**src/rtl/sense_pkg.sv**
```systemverilog
// Shared types and default timing for the LED/comparator sense controller.
package sense_pkg;

  typedef enum logic [2:0] {
    ST_IDLE   = 3'd0,
    ST_CLR    = 3'd1,
    ST_SETTLE = 3'd2,
    ST_SAMPLE = 3'd3,
    ST_REPORT = 3'd4,
    ST_GAP    = 3'd5
  } state_e;

  localparam int DEF_SETTLE_CYC = 16;
  localparam int DEF_SAMPLE_WIN = 8;
  localparam int DEF_THRESH     = 5;

  // Longest gap: period_sel = 7 gives 2^11 cycles.
  localparam int GAP_MAX = 2048;

  localparam logic [7:0] EVT_MAX = 8'd255;

  function automatic int max3(input int a, input int b, input int c);
    int m;
    m = a;
    if (b > m) begin
      m = b;
    end else begin
      m = m;
    end
    if (c > m) begin
      m = c;
    end else begin
      m = m;
    end
    return m;
  endfunction

endpackage

```
**src/rtl/sync_2ff.sv**
```systemverilog
// Two-flop synchronizer for bringing asynchronous analog-side signals into clk.
module sync_2ff #(
  parameter int WIDTH = 1
) (
  input  logic             clk,
  input  logic             rst_n,
  input  logic [WIDTH-1:0] d,
  output logic [WIDTH-1:0] q
);

  logic [WIDTH-1:0] meta_q;
  logic [WIDTH-1:0] sync_q;

  // Metastability stage followed by the stable output stage.
  always_ff @(posedge clk) begin
    if (!rst_n) begin
      meta_q <= {WIDTH{1'b0}};
      sync_q <= {WIDTH{1'b0}};
    end else begin
      meta_q <= d;
      sync_q <= meta_q;
    end
  end

  assign q = sync_q;

endmodule

```
**src/rtl/sense_ctrl.sv**
```systemverilog
// Sense controller: clears the analog latch, lights the LED, counts comparator
// hits over a fixed window and reports a held detect plus a saturating event count.
module sense_ctrl
  import sense_pkg::*;
#(
  parameter int SETTLE_CYC = DEF_SETTLE_CYC,
  parameter int SAMPLE_WIN = DEF_SAMPLE_WIN,
  parameter int THRESH     = DEF_THRESH
) (
  input  logic       clk,
  input  logic       rst_n,
  input  logic       cmp_in,
  input  logic       start,
  input  logic       cont_mode,
  input  logic [2:0] period_sel,
  input  logic       clr_cnt,
  output logic       latch_rst,
  output logic       led_en,
  output logic       busy,
  output logic       sample_valid,
  output logic       detect,
  output logic [7:0] evt_cnt
);

  localparam int HITS_W = $clog2(SAMPLE_WIN + 1);
  localparam int CNT_W  = $clog2(max3(SETTLE_CYC, SAMPLE_WIN, GAP_MAX));

  localparam logic [CNT_W-1:0] CNT_ZERO    = {CNT_W{1'b0}};
  localparam logic [CNT_W-1:0] CNT_ONE     = {{(CNT_W-1){1'b0}}, 1'b1};
  localparam logic [CNT_W-1:0] SETTLE_LAST = CNT_W'(SETTLE_CYC - 1);
  localparam logic [CNT_W-1:0] SAMPLE_LAST = CNT_W'(SAMPLE_WIN - 1);

  state_e              state_q, state_d;
  logic [CNT_W-1:0]    cnt_q, cnt_d;
  logic [HITS_W-1:0]   hits_q, hits_d;
  logic                latch_rst_q, latch_rst_d;
  logic                led_en_q, led_en_d;
  logic                busy_q, busy_d;
  logic                sample_valid_q, sample_valid_d;
  logic                detect_q, detect_d;
  logic [7:0]          evt_cnt_q, evt_cnt_d;
  logic                cmp_sync;
  logic [CNT_W-1:0]    gap_last;
  logic                report_d;
  logic                hit_ok;

  sync_2ff #(
    .WIDTH (1)
  ) u_cmp_sync (
    .clk   (clk),
    .rst_n (rst_n),
    .d     (cmp_in),
    .q     (cmp_sync)
  );

  // Loading the counter on GAP entry is what captures period_sel; at the
  // largest setting the shift wraps to zero and the subtraction yields all ones.
  assign gap_last = (CNT_ONE << ({1'b0, period_sel} + 4'd4)) - CNT_ONE;

  // Sequencer: next state, phase counter and hit accumulation.
  always_comb begin
    state_d = state_q;
    cnt_d   = cnt_q;
    hits_d  = hits_q;
    case (state_q)
      ST_IDLE: begin
        if (start) begin
          state_d = ST_CLR;
          hits_d  = {HITS_W{1'b0}};
        end else begin
          state_d = ST_IDLE;
        end
      end
      ST_CLR: begin
        state_d = ST_SETTLE;
        cnt_d   = SETTLE_LAST;
      end
      ST_SETTLE: begin
        if (cnt_q == CNT_ZERO) begin
          state_d = ST_SAMPLE;
          cnt_d   = SAMPLE_LAST;
        end else begin
          cnt_d   = cnt_q - CNT_ONE;
        end
      end
      ST_SAMPLE: begin
        hits_d = hits_q + HITS_W'(cmp_sync);
        if (cnt_q == CNT_ZERO) begin
          state_d = ST_REPORT;
        end else begin
          cnt_d   = cnt_q - CNT_ONE;
        end
      end
      ST_REPORT: begin
        if (cont_mode) begin
          state_d = ST_GAP;
          cnt_d   = gap_last;
        end else begin
          state_d = ST_IDLE;
        end
      end
      ST_GAP: begin
        if (cnt_q != CNT_ZERO) begin
          cnt_d = cnt_q - CNT_ONE;
        end else if (cont_mode) begin
          state_d = ST_CLR;
          hits_d  = {HITS_W{1'b0}};
        end else begin
          state_d = ST_IDLE;
        end
      end
      default: begin
        state_d = ST_IDLE;
        cnt_d   = CNT_ZERO;
        hits_d  = {HITS_W{1'b0}};
      end
    endcase
  end

  // Output flops are fed from the next state so they line up with state_q.
  always_comb begin
    report_d       = (state_d == ST_REPORT);
    hit_ok         = (32'(hits_d) >= 32'($unsigned(THRESH)));
    latch_rst_d    = (state_d == ST_CLR);
    led_en_d       = (state_d == ST_SETTLE) || (state_d == ST_SAMPLE);
    busy_d         = (state_d != ST_IDLE);
    sample_valid_d = report_d;
    if (report_d) begin
      detect_d = hit_ok;
    end else begin
      detect_d = detect_q;
    end
    if (clr_cnt) begin
      evt_cnt_d = 8'd0;
    end else if (report_d && hit_ok && (evt_cnt_q != EVT_MAX)) begin
      evt_cnt_d = evt_cnt_q + 8'd1;
    end else begin
      evt_cnt_d = evt_cnt_q;
    end
  end

  // State, counters and outputs, all with synchronous reset.
  always_ff @(posedge clk) begin
    if (!rst_n) begin
      state_q        <= ST_IDLE;
      cnt_q          <= CNT_ZERO;
      hits_q         <= {HITS_W{1'b0}};
      latch_rst_q    <= 1'b0;
      led_en_q       <= 1'b0;
      busy_q         <= 1'b0;
      sample_valid_q <= 1'b0;
      detect_q       <= 1'b0;
      evt_cnt_q      <= 8'd0;
    end else begin
      state_q        <= state_d;
      cnt_q          <= cnt_d;
      hits_q         <= hits_d;
      latch_rst_q    <= latch_rst_d;
      led_en_q       <= led_en_d;
      busy_q         <= busy_d;
      sample_valid_q <= sample_valid_d;
      detect_q       <= detect_d;
      evt_cnt_q      <= evt_cnt_d;
    end
  end

  assign latch_rst    = latch_rst_q;
  assign led_en       = led_en_q;
  assign busy         = busy_q;
  assign sample_valid = sample_valid_q;
  assign detect       = detect_q;
  assign evt_cnt      = evt_cnt_q;

endmodule

```
**config.mk**
```make
export PLATFORM = ihp-sg13g2
export DESIGN_NAME = sense_ctrl
export DESIGN_NICKNAME = d
export VERILOG_FILES = /design/src/rtl/sense_pkg.sv /design/src/rtl/sync_2ff.sv /design/src/rtl/sense_ctrl.sv
export SDC_FILE = /design/constraint.sdc
export NUM_CORES = 1
export LEC_CHECK = 0
export ABC_AREA = 1
export BUFFER_PORTS_ARGS = -buffer_cell sg13g2_buf_2
export CORE_ASPECT_RATIO = 1.75
export CORE_UTILIZATION = 50
export DETAILED_ROUTE_END_ITERATION = 7
export PLACE_DENSITY = 0.71
export SLEW_MARGIN = 20
export SYNTH_ARGS = -nofsm -noshare
export SYNTH_HDL_FRONTEND = slang
export SYNTH_HIERARCHICAL = 1
export SYNTH_SLANG_ARGS = --single-unit
```
**constraint.sdc**
```tcl
create_clock -name clk -period 4.9 [get_ports clk]
set_input_delay 1.225 -clock clk [delete_from_list [all_inputs] [get_ports clk]]
set_output_delay 1.225 -clock clk [all_outputs]
set_load 0.01 [all_outputs]
```
==> results of run 1 <==
cell usage in the layout, fill, tap and decap left out, drive strengths merged, types with 3 or more instances in the layout:
| master | count |
|---|---|
| nor2 | 49 |
| a221oi | 4 |
| a21o | 3 |
| o21ai | 13 |
| nor3 | 16 |
| nand2 | 41 |
| inv | 52 |
| nor2b | 4 |
| tiehi | 32 |
| dfrbpq | 32 |
| a21oi | 23 |
| nand3 | 10 |
| buf | 35 |
registers in the layout, indices dropped and copies added (netlist names):
signal / count
u_cmp_sync/meta_q: 1
latch_rst: 1
hits_q: 4
detect: 1
busy: 1
state_q: 3
cnt_q: 11
evt_cnt: 8
u_cmp_sync/q: 1
sample_valid: 1
critical path, delay by kind of cell:
| family | cells | cell delay (ns) |
|---|---|---|
| simple gates | 5 | 0.49 |
| buf+inv | 2 | 0.20 |
| compound gates | 3 | 0.26 |
synth_stat cells, types with 2 or more instances:
cell      instances
inv_1            47
nor2_1           43
nand2_1          33
dfrbpq_1         32
a21oi_1          23
nor3_1           14
o21ai_1          13
nand3_1          10
nand2_2           8
nor2_2            6
a221oi_1          4
inv_2             4
a21o_1            3
buf_1             3
nor2b_1           3
nor3_2            2
tiehi             2
power by group:
group	switching, W	total [W]	internal [W]
clock network	0.0000576	0.000125	0.0000669
logic	0.0000827	0.000124	0.0000414
registers	0.0000122	0.000400	0.000388
total	0.000152	0.000649	0.000496
per-stage QoR:
stage / hold WS [ns] / worst slack, ns / cell area [um2] / utilization
2_1_floorplan: 0.2411 / 2.865 / 3582 / -
3_3_place_gp: 0.2552 / 2.622 / 3772 / 0.5801
3_5_place_dp: 0.2534 / 2.612 / 3772 / 0.5801
4_1_cts: 0.2579 / 2.833 / 3903 / 0.6002
5_1_grt: 0.2793 / 2.618 / 3903 / 0.6002
6_report: 0.2563 / 2.821 / 3903 / 0.6002
path summary, 6_finish.rpt:
| path | endpoint | slack, ns | start |
|---|---|---|---|
| setup reg to reg | evt_cnt[4] | 2.88 | cnt_q[0] |
| hold / removal | u_cmp_sync/q | 0.26 | u_cmp_sync/meta_q |
| hold reg to reg | u_cmp_sync/q | 0.26 | u_cmp_sync/meta_q |
| setup / recovery | evt_cnt[4] | 2.82 | start |
cells by family (layout without fill, tap and decap cells):
| family | after synthesis | in the layout | synth area share |
|---|---|---|---|
| buf+inv | 56 | 87 | 0.09871 |
| simple gates | 123 | 123 | 0.3053 |
| flops | 32 | 32 | 0.4660 |
| compound gates | 43 | 43 | 0.1257 |
| other cells | 2 | 32 | 0.004315 |
metal layers:
metal   share of wire  GRT usage  routed length [um]  vias up
Metal2           0.65     0.1940                3660      665
Metal3           0.33    0.07542                1881       26
Metal4          0.016          0                  91        2
Metal1              -          -                   -      919
Metal5         0.0012          0                   7        -
final cells by class:
type,count,share of cell area
Timing Repair Buffer,26,0.05811
Sequential cell,32,0.4017
Tie cell,32,0.05951
Multi-Input combinational cell,166,0.3715
Clock buffer,9,0.03347
Inverter,52,0.07578
==> metrics.md, run 1 <==
| Metric | Value |
|---|---|
| Outcome | `finished clean` |
| Critical path data required time | `5.00 ns` |
| CTS tree | `done` |
| Cells after Synth | `256` |
| Clk sinks | `32` |
| Final Setup Violations | `0` |
| Core area | `6503 um2` |
| Seq cells post-synth | `32` |
| Leakage power | `168.2 nW` |
| Pwr Density | `166.2 nW/um2` |
| Area occupied by multi-input gates | `1450 um2` |
| Slowest CP cell | `nand3_1` |
| Clock buffer depth | `2` |
| Dpl cells | `308` |
| Final hold vios | `0` |
| Number of max-cap violations | `0` |
| Port bufs | `21` |
| First-pass GRT wire length | `9079 um` |
| Cell variety after synth | `23` |
| Drt first pass iters | `4` |
| Num ports | `22` |
| Crit path kind | `in2reg` |
| Startpoint types | `input pin` |
| Post-route setup TNS | `0 ns` |
| Hold Crit Class | `reg2reg` |
| Arrival time worst endpoint | `2.18 ns` |
| # diodes | `0` |
| Die area | `13,920 um2` |
| Crit share post-route | `0.4243` |
| Max-fanout violation count | `0` |
| Die H | `143.5 um` |
| CTS Hold Bufs | `0` |
| Post-CTS Setup Inserts | `0` |
| Sequential fraction of the synthesis area | `0.4660` |
| Routability cong. | `0.4621` |
| Average size of a mapped cell | `13.14 um2` |
| # fillers | `395` |
| Total power | `0.0006487 W` |
| Horiz. Die Dim | `97.01 um` |
| Initial antenna violation count | `0` |
| Crit path max fanout | `7` |
| ANT nets after route | `0` |
| GR Overflow Total | `0` |
| DRC | `0` |
| Number of global-route vias before repair | `1,546` |
| Clock latency at the later pin of the worst-skew pair | `0.22 ns` |
| Synth warn | `4` |
| Crit-path cells | `buf_2 > o21ai_1 > nor2_1 > nand3_1 > a21oi_1 > nand2_2 > buf_1 > nand2_2 > nand2_1 > a21oi_1` |
| Post-DP HPWL | `4601 um` |
| R2r worst-path depth | `14` |
| Layout area overhead | `16.02%` |
| Slew @ Worst Pin | `0.2430 ns` |
| Nets | `328` |
| Max Slew Vio Count | `0` |
| Top FF cell, synth | `dfrbpq_1` |
| Synth area leader | `dfrbpq_1` |
| Peak Freq | `481.0 MHz` |
| Routed Wire Length | `5640 um` |
| 1st-iter DRT viols | `108` |
| Tap cells | `0` |
| Max VDD drop | `0.001371 V` |
| CP max stage delay | `0.14 ns` |
| GRT Resource Usage Total | `0.06293` |
| Register area | `1568 um2` |
| H-tree Lvls | `3` |
| Avg WL per Cell | `17.79 um` |
| WHS Path Cells | `2` |
| Post-Route Skew | `0.003766 ns` |
| CTS Buf Count | `9` |
| Leading post-synthesis cells by cell area | `dfrbpq_1 47%, nor2_1 9.3%, inv_1 7.6%` |
| DR vias | `1,612` |
| Top-area cell type share of the netlist area | `0.4660` |
| Rows | `28` |
| Clock Root Buffer | `buf_4` |
| Via-to-Cell Ratio | `5.085` |
| Largest net degree at the start of global routing | `9` |
| Non-Filler Instances | `317` |
| Share of cells above drive strength 1 | `0.1640` |
| Post-CTS Resized | `0` |
| Final min period | `2.079 ns` |
| Starting Density | `0.5173` |
| Slew Limit Headroom | `0.9031` |
| Cell Area, Synth | `3364 um2` |
| Critical Path End Type | `flip-flop` |
| Clk slew on worst S/H paths | `0.04 ns` |
| RSZ-0062 raised after global routing | `false` |
No activity file was read; power rests on OpenSTA's default activity.
==> run 2: changes to the inputs <==
--- a/config.mk
+++ b/config.mk
@@ -10,7 +10,7 @@
 export CORE_ASPECT_RATIO = 1.75
 export CORE_UTILIZATION = 50
 export DETAILED_ROUTE_END_ITERATION = 7
-export PLACE_DENSITY = 0.71
+export PLACE_DENSITY = 0.74
 export SLEW_MARGIN = 20
 export SYNTH_ARGS = -nofsm -noshare
 export SYNTH_HDL_FRONTEND = slang
==> constraint.sdc (replaced) <==
create_clock -name clk -period 1.7 [get_ports clk]
set_input_delay 0.425 -clock clk [delete_from_list [all_inputs] [get_ports clk]]
set_output_delay 0.425 -clock clk [all_outputs]
set_load 0.01 [all_outputs]
==> run 2 against run 1 <==
Net effect:
- the run now ends with negative setup slack unresolved
- non-clock buffer count up 42
- final cell count up 13%
- via count up 18%
- sequential share of layout area down 4.8 points
- sequential power rose to 2.9 times the previous value
- routed wire length up 17%
- register-to-register slack worse by 2.9 ns
- core utilization up 8.3 points
- worst setup slack worse by 2.9 ns
- global-route usage up 0.65 points
- first-iteration DRC count down 21%
- critical path type is now reg2reg
- critical endpoint is now cnt_q[6]
- largest cell class is now multi-input combinational cells
==> metrics.md, run 2 (same netlist as run 1, synthesis figures left out) <==
| Metric | Value |
|---|---|
| Outcome | `finished, violations left` |
| Failing checks | `negative setup slack` |
| CP dominant cell by count | `buf_2` |
| Arrival time worst endpoint | `1.85 ns (-0.33 ns)` |
| Post-route cell area | `4443 um2 (+14%)` |
| GR Overflow Total | `0 (unchanged)` |
| Die H | `143.5 um (unchanged)` |
| Routability cong. | `0.4753 (+2.9%)` |
| CTS Hold Bufs | `0 (unchanged)` |
| Slew Limit Headroom | `0.8974 (-0.005685)` |
| Number of max-cap violations | `0 (unchanged)` |
| Clock buffer depth | `2 (unchanged)` |
| Die area | `13,920 um2 (unchanged)` |
| Hold Crit Class | `reg2reg` |
| Slack of the critical path | `-0.03803 ns (-2.859 ns)` |
| Routed Metal2 length | `4111 um (+12%)` |
| Clock latency at the later pin of the worst-skew pair | `0.22 ns (about the same)` |
| Crit share post-route | `1.022` |
| Crit-path cells | `nor2_2 > nand3_1 > nor3_2 > nand3_1 > nor3_2 > buf_2 > inv_4 > nor2_2 > buf_1 > buf_2 > nand2_2 > nand2_2 > buf_2 > inv_4 > o21ai_1 > nor2_1` |
| Port bufs | `21 (unchanged)` |
| # diodes | `0 (unchanged)` |
| Setup WS pre-CTS | `0.002301 ns (-2.610 ns)` |
| Nets | `370 (+13%)` |
| Max-fanout violation count | `0 (unchanged)` |
| Placed Area | `3816 um2 (+1.2%)` |
| CTS Buf Count | `9 (unchanged)` |
| First-pass GRT wire length | `10,220 um (+13%)` |
| Startpoint types | `flip-flop` |
| Horiz. Die Dim | `97.01 um (unchanged)` |
| Via-to-Cell Ratio | `5.284 (+3.9%)` |
| Layout area overhead | `32.09%` |
| CTS tree | `done` |
| RSZ-0062 raised after global routing | `true` |
| Routed Wire Length | `6577 um (+17%)` |
| Most frequent cells in the layout | `43 x inv_1, 40 x nor2_1, 36 x buf_1` |
| Tap cells | `0 (unchanged)` |
| Dpl cells | `313 (+1.6%)` |
| Uppermost layer routed | `Metal4` |
| Avg WL per Cell | `18.32 um (+3.0%)` |
| Routed wl Metal4 | `354 um (+290%)` |
| Final Setup Violations | `11 (+11)` |
| Clk sinks | `32 (unchanged)` |
| Metal3 wire length | `2111 um (+12%)` |
| Peak Freq | `575.4 MHz` |
| Commonest non-fill, non-tap cell in the layout | `inv_1` |
| Post-route setup TNS | `-0.1319 ns (-0.1319 ns)` |
| Slew @ Worst Pin | `0.2572 ns (+0.01425 ns)` |
| Clk slew on worst S/H paths | `0.04 ns (about the same)` |
| Drt first pass iters | `4 (unchanged)` |
| Final hold vios | `0 (unchanged)` |
| Max reg flops | `11 (unchanged)` |
| Largest net degree at the start of global routing | `9 (unchanged)` |
| Non-Filler Instances | `359 (+13%)` |
| Critical Path End Type | `flip-flop` |
| DRC | `0 (unchanged)` |
| Final Util | `0.6833 (+0.08315)` |
| Starting Density | `0.5173 (unchanged)` |
| Crit path max fanout | `7 (unchanged)` |
| Most flops, register | `cnt_q` |
| H-tree Lvls | `3 (unchanged)` |
| Max VDD drop | `0.006068 V (+340%)` |
| Clock Root Buffer | `buf_4` |
| Leakage power | `147.7 nW (-12%)` |
| CP max stage delay | `0.19 ns (+0.05 ns)` |
| Post-DP HPWL | `4631 um (+0.65%)` |
| Critical path's top delay family | `simple AND/OR/NAND/NOR gates` |
| ANT nets after route | `0 (unchanged)` |
| Critical path data required time | `1.81 ns (-3.19 ns)` |
| Num ports | `22 (unchanged)` |
| Crit path kind | `reg2reg` |
| GRT Resource Usage Total | `0.06942 (+0.006494)` |
| Final min period | `1.738 ns` |
| Share of cells above drive strength 1 | `0.2674 (+0.1034)` |
| Number of global-route vias before repair | `1,720 (+11%)` |
| Core area | `6503 um2 (unchanged)` |
| Post-Route Skew | `0.004606 ns (+0.0008395 ns)` |
| DR vias | `1,897 (+18%)` |
| Initial antenna violation count | `0 (unchanged)` |
| Worst Path Buf+Inv | `6 (+4)` |
| Pwr Density | `481.6 nW/um2 (+190%)` |
| Rows | `28 (unchanged)` |
| 1st-iter DRT viols | `85 (-21%)` |
| Slowest CP cell | `dfrbpq_2` |
| # fillers | `344 (-13%)` |
| Max Slew Vio Count | `0 (unchanged)` |
run 2: final timing paths:
kind / depth (start not counted) / startpoint / slack, ns / to
setup reg to reg: 16 / cnt_q[0] / -0.04 / cnt_q[6]
hold reg to reg: 2 / u_cmp_sync/meta_q / 0.26 / u_cmp_sync/q
hold / removal: 2 / u_cmp_sync/meta_q / 0.26 / u_cmp_sync/q
setup / recovery: 16 / cnt_q[0] / -0.04 / cnt_q[6]
run 2: repair_timing:
item / 4_1_cts / 5_1_grt
resized for setup: 3 / 43
endpoints found under the setup margin: 4 / 23
setup buffers: 23 / 20
pin swaps: 6 / 24
run 2: report_power, final:
part	internal [W]	switching (W)
Sequential	0.00112	0.0000368
Clock	0.000193	0.000176
Combinational	0.000277	0.000338
Total	0.00159	0.000550
run 2: layout make-up:
class	count	area, um2	area share
sequential	32	1571	0.3536
inverter	52	310.3	0.06982
timing repair buffer	68	615.1	0.1384
multi-input combinational	166	1584	0.3565
tie	32	232.2	0.05227
clock buffer	9	130.6	0.02940
run 2: through the flow:
step | power [W] | hold WS [ns]
after floorplan | 0.001422 | 0.2411
after global placement | 0.001523 | 0.2501
after global routing | 0.002248 | 0.2741
after detailed placement | 0.001529 | 0.2512
final | 0.002140 | 0.2611
after CTS | 0.002002 | 0.2616
run 2: worst min-delay path: cells and delay by family (launching register included):
family / cells / cell delay, ns
flops: 1 / 0.17
buf+inv: 1 / 0.03
simple gates: 1 / 0.03
run 2: layer usage:
metal,GRT usage,up-vias
Metal1,-,1001
Metal3,0.08441,76
Metal2,0.2068,820
Metal4,0.005501,0
Metal5,0,-
==> run 3: changes to the inputs <==
--- a/config.mk
+++ b/config.mk
@@ -11,7 +11,8 @@
 export CORE_UTILIZATION = 50
 export DETAILED_ROUTE_END_ITERATION = 7
 export PLACE_DENSITY = 0.74
-export SLEW_MARGIN = 20
+export RECOVER_POWER = 100
+export SLEW_MARGIN = 30
 export SYNTH_ARGS = -nofsm -noshare
 export SYNTH_HDL_FRONTEND = slang
 export SYNTH_HIERARCHICAL = 1
==> run 3 against run 2 <==
Net effect:
- the flow still finishes with violations (negative setup slack)
- register-to-register slack hardly changed
- global-route usage stayed put
- worst hold slack hardly changed
- critical path type unchanged
- largest power group unchanged
==> metrics.md, run 3 (same netlist as run 1, synthesis figures left out) <==
| Metric | Value |
|---|---|
| RR Startpoint | `cnt_q[0]` |
| RR Endpoint | `cnt_q[6]` |
| Rows | `28 (unchanged)` |
| CTS tree | `done` |
| ANT nets after route | `0 (unchanged)` |
| Share of cells above drive strength 1 | `0.2312 (-0.03621)` |
| Crit path kind | `reg2reg` |
| Slack of the critical path | `-0.05300 ns (-0.01497 ns)` |
| # diodes | `0 (unchanged)` |
| Commonest non-fill, non-tap cell in the layout | `buf_1` |
| Failing checks | `negative setup slack` |
| GR Layer Usage Metal4 | `0.005501 (unchanged)` |
| Most flops, register | `cnt_q` |
| Avg WL per Cell | `18.35 um (+0.18%)` |
| Clock Root Buffer | `buf_4` |
| Clk sinks | `32 (unchanged)` |
| Routed Wire Length | `6589 um (+0.18%)` |
| Critical path data required time | `1.81 ns (about the same)` |
| Outcome | `finished, violations left` |
| CTS Hold Bufs | `0 (unchanged)` |
| Arrival time worst endpoint | `1.86 ns (about the same)` |
| Nets | `370 (unchanged)` |
| Setup WS pre-CTS | `0.002301 ns (unchanged)` |
| Most used routing layer | `Metal2` |
| CTS Buf Count | `9 (unchanged)` |
| Slew @ Worst Pin | `0.2572 ns (-0.00006461 ns)` |
| Max-fanout violation count | `0 (unchanged)` |
| CP max stage delay | `0.19 ns (about the same)` |
| H-tree Lvls | `3 (unchanged)` |
| DR vias | `1,900 (+0.16%)` |
| Core area | `6503 um2 (unchanged)` |
| Final hold vios | `0 (unchanged)` |
| Routed wl Metal4 | `330 um (-6.8%)` |
| Routability cong. | `0.4753 (unchanged)` |
| Max reg flops | `11 (unchanged)` |
| Largest net degree at the start of global routing | `9 (unchanged)` |
| Crit share post-route | `1.031 (+0.008806)` |
| Metal3 wire length | `2124 um (+0.62%)` |
| Port bufs | `21 (unchanged)` |
| Metal2 Use GR | `0.2068 (unchanged)` |
| Tap cells | `0 (unchanged)` |
| Max VDD drop | `0.004273 V (-30%)` |
| Die H | `143.5 um (unchanged)` |
| WHS Path Cells | `2 (unchanged)` |
| Starting Density | `0.5173 (unchanged)` |
| GR Overflow Total | `0 (unchanged)` |
| Number of global-route vias before repair | `1,720 (unchanged)` |
| Crit path max fanout | `7 (unchanged)` |
| Most frequent cells in the layout | `49 x buf_1, 43 x inv_1, 40 x nor2_1` |
| Die area | `13,920 um2 (unchanged)` |
| GR Util Metal3 | `0.08441 (unchanged)` |
| Slowest CP cell | `dfrbpq_2` |
| Clk slew on worst S/H paths | `0.04 ns (about the same)` |
| Crit-path cells | `nor2_2 > nand3_1 > nor3_2 > nand3_1 > nor3_2 > buf_2 > inv_4 > nor2_2 > buf_1 > buf_2 > nand2_2 > nand2_2 > buf_2 > inv_4 > o21ai_1 > nor2_1` |
| Horiz. Die Dim | `97.01 um (unchanged)` |
| Max Slew Vio Count | `0 (unchanged)` |
| Leakage power | `148.2 nW (+0.31%)` |
| Layout area overhead | `31.39%` |
| Final Setup Violations | `17 (+6)` |
| WHS Endpoint | `u_cmp_sync/q` |
| Dpl cells | `313 (unchanged)` |
| 1st-iter DRT viols | `87 (+2.4%)` |
| Hold Crit Class | `reg2reg` |
| Clock latency at the later pin of the worst-skew pair | `0.22 ns (about the same)` |
| Startpoint types | `flip-flop` |
| HP Start | `u_cmp_sync/meta_q` |
| Via-to-Cell Ratio | `5.292 (+0.16%)` |
| R2R Setup Slk | `-0.05 ns (about the same)` |
| DRC | `0 (unchanged)` |
| Num ports | `22 (unchanged)` |
| Peak Freq | `570.5 MHz (-0.85%)` |
| Slew Limit Headroom | `0.8974 (about the same)` |
| CP dominant cell by count | `buf_2` |
| Non-Filler Instances | `359 (unchanged)` |
| Post-Route Skew | `0.004839 ns (+0.0002331 ns)` |
| GRT Resource Usage Total | `0.06942 (unchanged)` |
| Post-DP HPWL | `4631 um (unchanged)` |
| Routed Metal2 length | `4122 um (+0.27%)` |
| Number of max-cap violations | `0 (unchanged)` |
| RSZ-0062 raised after global routing | `true` |
| Pwr Density | `483.7 nW/um2 (+0.45%)` |
| R2r worst-path depth | `16 (unchanged)` |
| Drt first pass iters | `4 (unchanged)` |
| Clock buffer depth | `2 (unchanged)` |
| Initial antenna violation count | `0 (unchanged)` |
| Critical Path End Type | `flip-flop` |
| Final min period | `1.753 ns (+0.01497 ns)` |
| First-pass GRT wire length | `10,220 um (unchanged)` |
==> run 3: report_power, final <==
part           internal [W]  switching (W)
registers           0.00112      0.0000366
clock network      0.000193       0.000176
logic              0.000274       0.000339
total               0.00159       0.000551
==> run 3: per-stage QoR <==
step	cell area [um2]	power [W]	setup TNS (ns)	hold slack (ns)	utilization
floorplan	3582	0.001422	0	0.2411	-
global placement	3816	0.001523	0	0.2501	0.5868
detailed placement	3816	0.001529	0	0.2512	0.5868
CTS	4124	0.002002	0	0.2616	0.6342
global route	4420	0.002245	-2.949	0.2741	0.6797
finish	4420	0.002138	-0.3661	0.2611	0.6797
==> run 3: worst max-delay path by stage <==
stage                         from    endpoint  slack (ns)  cells past startpoint
after global routing      cnt_q[0]    cnt_q[1]       -0.18                     16
after global placement    cnt_q[0]  evt_cnt[1]        0.07                     14
after detailed placement  cnt_q[0]  evt_cnt[2]       0.002                     14
final                     cnt_q[0]    cnt_q[6]       -0.05                     16
after CTS                 cnt_q[1]  evt_cnt[5]       0.002                     16
after floorplan           cnt_q[0]  evt_cnt[5]        0.11                     16
==> run 3: repair_timing <==
action | 4_1_cts | 5_1_grt
resized for setup | 3 | 43
setup endpoints to repair | 4 | 23
pin swaps | 6 | 24
setup buffers | 23 | 20
==> run 3: cell type report <==
| class | count | area, um2 |
|---|---|---|
| fill | 348 | 2083 |
| multi-input combinational | 166 | 1584 |
| sequential | 32 | 1571 |
| timing repair buffer | 68 | 591.5 |
| tie | 32 | 232.2 |
| inverter | 52 | 310.3 |
| clock buffer | 9 | 130.6 |
==> run 3: per-layer routing <==
| metal | vias to the layer above | part of all wire |
|---|---|---|
| Metal1 | 1002 | - |
| Metal2 | 826 | 0.63 |
| Metal3 | 70 | 0.32 |
| Metal4 | 2 | 0.050 |
| Metal5 | - | 0.0018 |
==> run 3: worst max-delay path, delay by kind of cell, from the launching register on <==
kind                   cells  cell delay [ns]
buffers and inverters      6             0.48
AOI/OAI and AO/OA          1             0.10
and+or+nand+nor            9             0.84
DFF                        1             0.19
